===== src/rtl/cdc_hs_rx.sv =====
// Destination side of a toggle req/ack CDC handshake: captures a held data bus on a
// request toggle, offers it on valid/ready, and returns an ack toggle. Optional error
// tracking is enabled by defining CDC_HS_RX_ERR_EN.
module cdc_hs_rx #(
    parameter int DATA_W    = 8,
    parameter int ERR_CNT_W = 4
) (
    input  logic                 clk,
    input  logic                 rst_n,
    input  logic                 req_sync,
    input  logic [DATA_W-1:0]    data_in,
    output logic                 ack_tgl,
    output logic                 out_valid,
    input  logic                 out_ready,
    output logic [DATA_W-1:0]    out_data,
    output logic                 err,
    output logic [ERR_CNT_W-1:0] err_cnt,
    output logic                 dbg_state
);

    // Handshake: a word transfers on any edge where out_valid && out_ready are both high;
    // out_valid stays high and out_data stays constant until that edge.
    typedef enum logic {
        ST_IDLE  = 1'b0,
        ST_VALID = 1'b1
    } state_t;

    state_t              state_q, state_d;
    logic                req_q;
    logic                ack_q, ack_d;
    logic [DATA_W-1:0]   data_q, data_d;
    logic                req_evt;

    assign req_evt = req_sync ^ req_q;

    always_ff @(posedge clk or negedge rst_n) begin
        if (!rst_n) begin
            state_q <= ST_IDLE;
            req_q   <= 1'b0;
            ack_q   <= 1'b0;
            data_q  <= '0;
        end else begin
            state_q <= state_d;
            req_q   <= req_sync;
            ack_q   <= ack_d;
            data_q  <= data_d;
        end
    end

    always_comb begin
        state_d = state_q;
        ack_d   = ack_q;
        data_d  = data_q;
        case (state_q)
            ST_IDLE: begin
                if (req_evt) begin
                    data_d  = data_in;
                    state_d = ST_VALID;
                end
            end
            ST_VALID: begin
                // A request event here is a source violation and is simply ignored.
                if (out_ready) begin
                    ack_d   = ~ack_q;
                    state_d = ST_IDLE;
                end
            end
            default: state_d = ST_IDLE;
        endcase
    end

    assign ack_tgl   = ack_q;
    assign out_valid = (state_q == ST_VALID);
    assign out_data  = data_q;
    assign dbg_state = (state_q == ST_VALID);

`ifdef CDC_HS_RX_ERR_EN
    logic                 viol;
    logic                 err_q, err_d;
    logic [ERR_CNT_W-1:0] cnt_q, cnt_d;

    assign viol = req_evt && (state_q == ST_VALID);

    always_ff @(posedge clk or negedge rst_n) begin
        if (!rst_n) begin
            err_q <= 1'b0;
            cnt_q <= '0;
        end else begin
            err_q <= err_d;
            cnt_q <= cnt_d;
        end
    end

    always_comb begin
        err_d = err_q;
        cnt_d = cnt_q;
        if (viol) begin
            err_d = 1'b1;
            if (cnt_q != {ERR_CNT_W{1'b1}}) begin
                cnt_d = cnt_q + 1'b1;
            end
        end
    end

    assign err     = err_q;
    assign err_cnt = cnt_q;
`else
    assign err     = 1'b0;
    assign err_cnt = '0;
`endif

endmodule


===== config.mk =====
export PLATFORM = ihp-sg13g2
export DESIGN_NAME = cdc_hs_rx
export DESIGN_NICKNAME = d
export VERILOG_FILES = /design/src/rtl/cdc_hs_rx.sv
export SDC_FILE = /design/constraint.sdc
export NUM_CORES = 1
export LEC_CHECK = 0
export BUFFER_PORTS_ARGS = -buffer_cell sg13g2_buf_1
export CAP_MARGIN = 20
export CORE_AREA = 22 22 85 88
export DETAILED_ROUTE_END_ITERATION = 7
export DIE_AREA = 0 0 107 110
export PLACE_DENSITY = 0.53
export SYNTH_ARGS = -nofsm -noshare
export SYNTH_HDL_FRONTEND = slang
export SYNTH_SLANG_ARGS = --single-unit

===== constraint.sdc =====
create_clock -name clk -period 0.8 [get_ports clk]
set_input_delay 0.2 -clock clk [delete_from_list [all_inputs] [get_ports clk]]
set_output_delay 0.2 -clock clk [all_outputs]
set_load 0.005 [all_outputs]

-- After elaboration in Yosys (flattened, before gate mapping)
Index checks and enable logic that the tools add are counted.
Widths: inputs -> output; s select.
- register bits after elaboration: 11
- output and inout port bits: 16
- word-level logic and storage cells: 12
- reductions and logical operators: 2
- bitwise gates (word level): 3
- mux-type cells: 3
- operator list (operator ; count):
    $reduce_and 2->1 ; 2
    $mux 1 ; 2
    $not 1->1 ; 2
    $pmux 1 s2 ; 1
    $xor 1x1->1 ; 1

-- Logic depth before layout (Yosys ltp)
Gate-level depths: netlist of the first run.
- word-level depth: 3
- mapped depth: 4
- depth with buffers taken out: 3

-- Least setup slack after synthesis of the first run
No wires, ideal clock.
- path kind: input port to flip-flop
- start: in req_sync
- end: reg data_q[0], in the netlist out_data[0]
- setup slack: 0.018 ns
- buffers on the path: 1
- stages on the path: 4
- data required time: 0.678 ns
- arrival: 0.660 ns
- cells stage by stage: xor2_1 nor2b_2 buf_8 mux2_1
- word-level cells in the longest chain between the ends: 2
- ends and longest elaborated chain (element ; RTL line ; RTL):
    from (decl) ; 10 ; input logic req_sync,
    $xor 1x1->1 ; 34 ; assign req_evt = req_sync ^ req_q;
    $reduce_and 2->1 (no line) ; - ;
    to (signal assigned) ; 46 ; data_q <= data_d;
    to (decl) ; 31 ; logic [DATA_W-1:0] data_q, data_d;
Every way passes these cells.
A chain may end at the register's enable or synchronous reset.

-- Final worst setup path of the first run
- start: reg req_q
- end: reg data_q[7], in the netlist out_data[7]
- word-level cells in the longest chain between the ends: 2
- ends and longest elaborated chain (element ; RTL line ; RTL):
    from (decl) ; 29 ; logic req_q;
    from (signal assigned) ; 44 ; req_q <= req_sync;
    $xor 1x1->1 ; 34 ;
    $reduce_and 2->1 (no line) ; - ;
Every way passes these cells.

==> impl_summary.log, run 1 <==
[metrics] status: finished, violations left
[metrics] violated checks: negative setup slack
[metrics] final max-slew violation count: 0
[metrics] Syn Inst Count: 33
[metrics] most common cell after layout, fill and taps aside: sg13g2_buf_1
[metrics] RSZ-0062 raised after global routing: true
[metrics] setup skew after layout: 0.00236 ns
[metrics] number of library cell types mapped by synthesis: 11
[metrics] synthesized cell area: 824 um2
[metrics] per-cell via count in the routed design: 4.88
[metrics] slew of the pin with the lowest slew margin: 0.111 ns
[metrics] TritonCTS clock tree: built
[metrics] via count of the first global-routing pass: 345
[metrics] cell breakdown of the critical path: xor2_1 -> nor2b_2 -> buf_8 -> mux2_1
[metrics] count of clock tree sinks: 11
[metrics] Hold WC Path Type: in2reg
[metrics] startpoint type of the worst setup path: flop
[metrics] most frequent cells in the layout: sg13g2_buf_1, sg13g2_dfrbpq_1, sg13g2_mux2_1, sg13g2_tielo, sg13g2_buf_2
[metrics] area enclosed by the die boundary: 11800 um2
[metrics] max-capacitance violation count: 0
[metrics] final antenna-violating net count: 0
[metrics] worst setup path category: reg2reg
[metrics] Worst Path Arrival: 0.86 ns
[metrics] clock-pin transition on the worst setup and hold timing paths: 0.06 ns
[metrics] Clk Tree Root Cell: sg13g2_buf_2
[metrics] first-pass GRT wire length: 2510 um
[metrics] Final Instance Area: 1030 um2
[metrics] kind of cell with the highest combined delay on the critical path: flip-flops
[metrics] maximum clock path buffer count: 2
[metrics] CP Max Fanout: 8
[metrics] count of yosys warnings during synthesis: 1
[metrics] total global routing overflow: 0
[metrics] Max transition margin: 95.6%
[metrics] post-cts repair resize count: 0
[metrics] average footprint of a synthesized cell: 25.0 um2
[metrics] later-pin clock latency in the skew report: 0.16 ns
[metrics] # port buffers: 22
[metrics] master of the slowest instance on the critical path: sg13g2_dfrbpq_1
[metrics] part of the cycle the worst path needs: 101%
[metrics] Worst setup EP type: flop
[metrics] number of register bits inferred by synthesis: 11
[metrics] Setup violations, final: 4
[metrics] worst vdd rail ir drop: 3660 uV
[metrics] total negative slack for setup checks: -0.0210 ns
[metrics] Ports: 28
[metrics] ratio of cells with drive above 1 in the final layout: 10.0%
[metrics] count of TritonRoute iterations in the first routing pass: 2
[metrics] crit path setup slack, layout: -0.0110 ns
[metrics] number of rows in the core area: 17
[metrics] number of H-tree levels: 1
[metrics] Core Footprint: 4040 um2
[metrics] maximum number of pins on one net before global-route repair: 9
[metrics] DIE HEIGHT: 110 um
[metrics] routability cong.: 0.517
[metrics] Inserted Clock Buffers: 3
[metrics] post-layout utilization of the core: 25.5%
[metrics] antenna cell count: 0
[metrics] Avg WL per Cell: 28.4 um
[metrics] die width: 107 um
[metrics] number of hold-slack violations in the final timing report: 0
[metrics] GR Util All Layers: 2.15%
[metrics] number of well taps: 0
[metrics] Buffers & Inverters on Critical Path: 1
[metrics] Pwr Density: 1490 nW/um2
[metrics] share of the yosys chip area belonging to registers: 65.4%
[metrics] final net count: 73
[metrics] starting utilization of the core area: 20.4%
[metrics] antenna violations before repair: 0
[metrics] leakage power of the design: 0.191 uW
[metrics] residual DRC count: 0
[metrics] Max Fclk: 1.23 GHz
[metrics] crit path time final: 0.811 ns
[metrics] critical path required time: 0.85 ns
[metrics] post-detailed-placement cell area: 991 um2
[metrics] DRC violation total after the first TritonRoute iteration: 6
[metrics] max-fanout violation count: 0
[metrics] area growth from synthesis to layout: 25.1%
[metrics] delay of the slowest critical-path stage: 0.20 ns
[metrics] routed via count: 293
[metrics] routed wire length: 1700 um
==> metrics by stage <==
step	setup slack, ns	hold slack, ns	cells	power (uW)
after global placement	-0.0876	0.271	55	1360
after detailed placement	-0.105	0.273	55	1360
after floorplan	0.0179	0.232	37	1200
after CTS	-0.0257	0.123	60	1560
after global routing	-0.0607	0.116	60	1620
final	-0.0110	0.132	60	1530
==> cell usage after synthesis <==
cell             count  area (um2)
sg13g2_dfrbpq_1     11         539
sg13g2_mux2_1        8         145
sg13g2_buf_1         6        43.5
sg13g2_a21oi_1       1        9.07
sg13g2_buf_8         1        23.6
sg13g2_nand2_1       1        7.26
sg13g2_nor2_1        1        7.26
sg13g2_nor2b_2       1        12.7
sg13g2_tielo         1        7.26
sg13g2_xnor2_1       1        14.5
sg13g2_xor2_1        1        14.5
==> metal layers <==
layer   wire (um)  vias to the layer above  GRT usage [%]  share of wire (%)
Metal4          0                        0              0                  0
Metal5          0                        -              0                  0
Metal1          -                      160              -                  -
Metal3        987                        0           4.52                 58
Metal2        716                      133           3.96                 42
==> path summary, 6_finish.rpt <==
check                                     from                 endpoint  slack, ns  depth (start not counted)
setup reg to reg               req_q$_DFF_PN0_  out_data[7]$_DFFE_PN0P_      -0.01                          4
hold / removal                        req_sync          req_q$_DFF_PN0_       0.13                          1
max in group asynchronous                rst_n  out_data[1]$_DFFE_PN0P_       0.35                          2
min in group asynchronous                rst_n  out_data[2]$_DFFE_PN0P_       0.27                          1
setup / recovery               req_q$_DFF_PN0_  out_data[7]$_DFFE_PN0P_      -0.01                          4
hold reg to reg            ack_tgl$_DFFE_PN0P_      ack_tgl$_DFFE_PN0P_       0.29                          1
==> state kept, by name, indices dropped and copies added, names as in the netlist <==
name	count
dbg_state	1
ack_tgl	1
req_q	1
out_data	8
==> power breakdown <==
group	internal, uW	switching (uW)
logic	184	115
clock network	78.7	111
registers	978	64.1
total	1240	291
==> logic make-up (layout without fill, tap and decap cells) <==
family                 Yosys count  in the layout  synth area share (%)
flip-flops                      11             11                  65.4
multiplexers                     8              8                  17.6
buffers and inverters            7             30                  8.15
XOR/XNOR                         2              2                  3.52
other                            1              5                 0.881
AO/OA/AOI/OAI                    1              1                  1.10
AND/OR/NAND/NOR                  3              3                  3.30
==> layout make-up <==
class / instances / area [um2]
clock buffers: 3 / 27.2
clock inverters: 1 / 5.44
fillers: 287 / 3010
multi-input cells: 14 / 210
flip-flops and latches: 11 / 539
tie cells: 5 / 36.3
repair buffers: 26 / 212
==> repair_timing <==
item                       4_1_cts  5_1_grt
setup buffers                    1        0
pin swaps                        0        0
setup endpoints to repair        8        8
hold buffers                     0        0
Power figures use the tool's default switching activity.
==> run 2, diff against run 1 <==
==> constraint.sdc (replaced) <==
create_clock -name clk -period 0.8 [get_ports clk]
set_input_delay 0.12 -clock clk [delete_from_list [all_inputs] [get_ports clk]]
set_output_delay 0.12 -clock clk [all_outputs]
set_load 0.005 [all_outputs]
==> run 2 against run 1 <==
  * The run still ends with negative setup slack unresolved
  * Power grew 0.25%
  * Cell area grew 0.18%
  * Global-route usage shrank 0.072 points
  * Non-clock buffer count grew 1
  * Combinational power grew 1%
  * Critical path depth is the same
  * Clock skew is essentially flat
  * Clock power grew 2%
  * Highest routed layer unchanged
==> impl_summary.log, run 2 (synthesis results as in run 1) <==
[metrics] number of hold-slack violations in the final timing report: 0 (unchanged)
[metrics] Setup violations, final: 2 (was 4)
[metrics] number of rows in the core area: 17 (unchanged)
[metrics] register area: 539 um2 (unchanged)
[metrics] part of the cycle the worst path needs: 101% (about the same)
[metrics] Ports: 28 (unchanged)
[metrics] antenna violations before repair: 0 (unchanged)
[metrics] GR Util All Layers: 2.08% (was 2.15%)
[metrics] routed wire length: 1710 um (was 1700 um)
[metrics] count of clock tree sinks: 11 (unchanged)
[metrics] Buffers & Inverters on Critical Path: 1 (unchanged)
[metrics] Clk Tree Root Cell: sg13g2_buf_2 (unchanged)
[metrics] first-pass GRT wire length: 2430 um (was 2510 um)
[metrics] area growth from synthesis to layout: 25.3% (was 25.1%)
[metrics] Tot Pwr: 1540 uW (was 1530 uW)
[metrics] status: finished, violations left (unchanged)
[metrics] final max-slew violation count: 0 (unchanged)
[metrics] final net count: 74 (was 73)
[metrics] max-capacitance violation count: 0 (unchanged)
[metrics] DP HPWL: 1450 um
[metrics] TritonCTS clock tree: built (unchanged)
[metrics] most common cell after layout, fill and taps aside: sg13g2_buf_1 (unchanged)
[metrics] max reg flops: 8 (unchanged)
[metrics] combined area of the multi-input logic cells: 210 um2 (unchanged)
[metrics] crit path setup slack, layout: -0.00666 ns (was -0.0110 ns)
[metrics] starting utilization of the core area: 20.4% (unchanged)
[metrics] later-pin clock latency in the skew report: 0.16 ns (about the same)
[metrics] residual DRC count: 0 (unchanged)
[metrics] post-layout utilization of the core: 25.6% (was 25.5%)
[metrics] critical path required time: 0.85 ns (about the same)
[metrics] routed via count: 286 (was 293)
[metrics] total global routing overflow: 0 (unchanged)
[metrics] # port buffers: 22 (unchanged)
[metrics] number of H-tree levels: 1 (unchanged)
[metrics] max-fanout violation count: 0 (unchanged)
[metrics] DIE HEIGHT: 110 um (unchanged)
[metrics] Pwr Density: 1490 nW/um2 (about the same)
[metrics] number of well taps: 0 (unchanged)
[metrics] crit path time final: 0.807 ns (was 0.811 ns)
[metrics] Inserted Clock Buffers: 3 (unchanged)
[metrics] via count of the first global-routing pass: 331 (was 345)
[metrics] area enclosed by the die boundary: 11800 um2 (unchanged)
[metrics] antenna cell count: 0 (unchanged)
[metrics] Worst Path Arrival: 0.86 ns (about the same)
[metrics] filler cell count: 295 (was 287)
[metrics] startpoint type of the worst setup path: flop (unchanged)
[metrics] length of routed wiring on Metal2: 723 um (was 716 um)
[metrics] number of hold buffers added after cts: 0 (unchanged)
[metrics] worst vdd rail ir drop: 7130 uV (was 3660 uV)
[metrics] die width: 107 um (unchanged)
[metrics] most frequent cells in the layout: sg13g2_buf_1, sg13g2_dfrbpq_1, sg13g2_mux2_1, sg13g2_tielo, sg13g2_buf_2 (unchanged)
[metrics] per-cell via count in the routed design: 4.69 (was 4.88)
[metrics] Max transition margin: 95.4% (was 95.6%)
[metrics] RSZ-0062 raised after global routing: true (unchanged)
[metrics] master of the slowest instance on the critical path: sg13g2_dfrbpq_1 (unchanged)
[metrics] ratio of cells with drive above 1 in the final layout: 9.84% (was 10.0%)
[metrics] clock-pin transition on the worst setup and hold timing paths: 0.07 ns (was 0.06 ns)
[metrics] uppermost layer routed: Metal3 (unchanged)
[metrics] Worst setup EP type: flop (unchanged)
[metrics] setup skew after layout: 0.00261 ns (was 0.00236 ns)
[metrics] leakage power of the design: 0.189 uW (was 0.191 uW)
[metrics] Detail Route Metal3 WL: 985 um (was 987 um)
[metrics] CP Max Fanout: 8 (unchanged)
[metrics] count of TritonRoute iterations in the first routing pass: 2 (unchanged)
[metrics] routability cong.: 0.513 (was 0.517)
[metrics] kind of cell with the highest combined delay on the critical path: flip-flops (unchanged)
[metrics] DRC violation total after the first TritonRoute iteration: 3 (was 6)
[metrics] maximum clock path buffer count: 2 (unchanged)
[metrics] Metal4 WL post-DR: 0 um (unchanged)
[metrics] delay of the slowest critical-path stage: 0.19 ns (was 0.20 ns)
[metrics] violated checks: negative setup slack (unchanged)
[metrics] cell breakdown of the critical path: xor2_1 -> nor2b_2 -> buf_8 -> mux2_1 (unchanged)
[metrics] Core Footprint: 4040 um2 (unchanged)
[metrics] worst setup path category: reg2reg (unchanged)
[metrics] maximum number of pins on one net before global-route repair: 9 (unchanged)
[metrics] final antenna-violating net count: 0 (unchanged)
[metrics] Hold WC Path Type: in2reg (unchanged)
[metrics] Max Fclk: 1.24 GHz (was 1.23 GHz)
[metrics] Avg WL per Cell: 28.0 um (was 28.4 um)
[metrics] slew of the pin with the lowest slew margin: 0.116 ns (was 0.111 ns)
[metrics] r2r setup slk: -0.007 ns (was -0.01 ns)
[run 2: changes by cell type in the layout (fill, tap and decap cells not counted), sizes merged]
cell  change
buf       +1
[run 2: timing repair]
action / 4_1_cts / 5_1_grt
setup endpoints to repair: 7 / 8
setup buffers: 1 / 1
resized for setup: 0 / 0
[run 2: final cells by class]
class	instances	share of cell area, %
clock buffers	3	2.64
clock inverters	1	0.527
multi-input cells	14	20.4
flip-flops and latches	11	52.2
tie cells	5	3.51
repair buffers	27	20.7
[run 2: final timing paths]
check / from / to / cells after the start
max in group asynchronous: rst_n / ack_tgl$_DFFE_PN0P_ / 2
max: req_q$_DFF_PN0_ / out_data[7]$_DFFE_PN0P_ / 4
max reg2reg: req_q$_DFF_PN0_ / out_data[7]$_DFFE_PN0P_ / 4
min: req_sync / req_q$_DFF_PN0_ / 1
min in group asynchronous: rst_n / out_data[3]$_DFFE_PN0P_ / 1
min reg2reg: ack_tgl$_DFFE_PN0P_ / ack_tgl$_DFFE_PN0P_ / 1
[run 2: worst register-to-register path: cells and delay by family (launching register included)]
family	cells	stage delay [ns]
flops	1	0.19
mux	1	0.16
simple gates	1	0.13
xor+xnor	1	0.11
buf+inv	1	0.10
[run 2: metal layers]
metal	vias to the layer above	track usage, %
Metal1	161	-
Metal2	125	4.04
Metal3	0	4.20
Metal4	0	0
Metal5	-	0
[run 2: power breakdown]
group | internal [uW] | total, uW | switching [uW]
Sequential | 977 | 1040 | 60.8
Combinational | 185 | 303 | 119
Clock | 78.8 | 194 | 115
Total | 1240 | 1540 | 294
[run 2: stage by stage]
| stage | instance area, um2 | setup WS (ns) | hold WS [ns] | TNS [ns] | std cells |
|---|---|---|---|---|---|
| floorplan | 853 | 0.0416 | 0.152 | 0 | 37 |
| CTS | 1030 | -0.0140 | 0.0458 | -0.0429 | 60 |
| global placement | 985 | -0.00798 | 0.227 | -0.0158 | 55 |
| global route | 1030 | -0.0531 | 0.0407 | -0.352 | 61 |
| detailed placement | 985 | -0.0237 | 0.231 | -0.127 | 55 |
| finish | 1030 | -0.00666 | 0.0544 | -0.00809 | 61 |
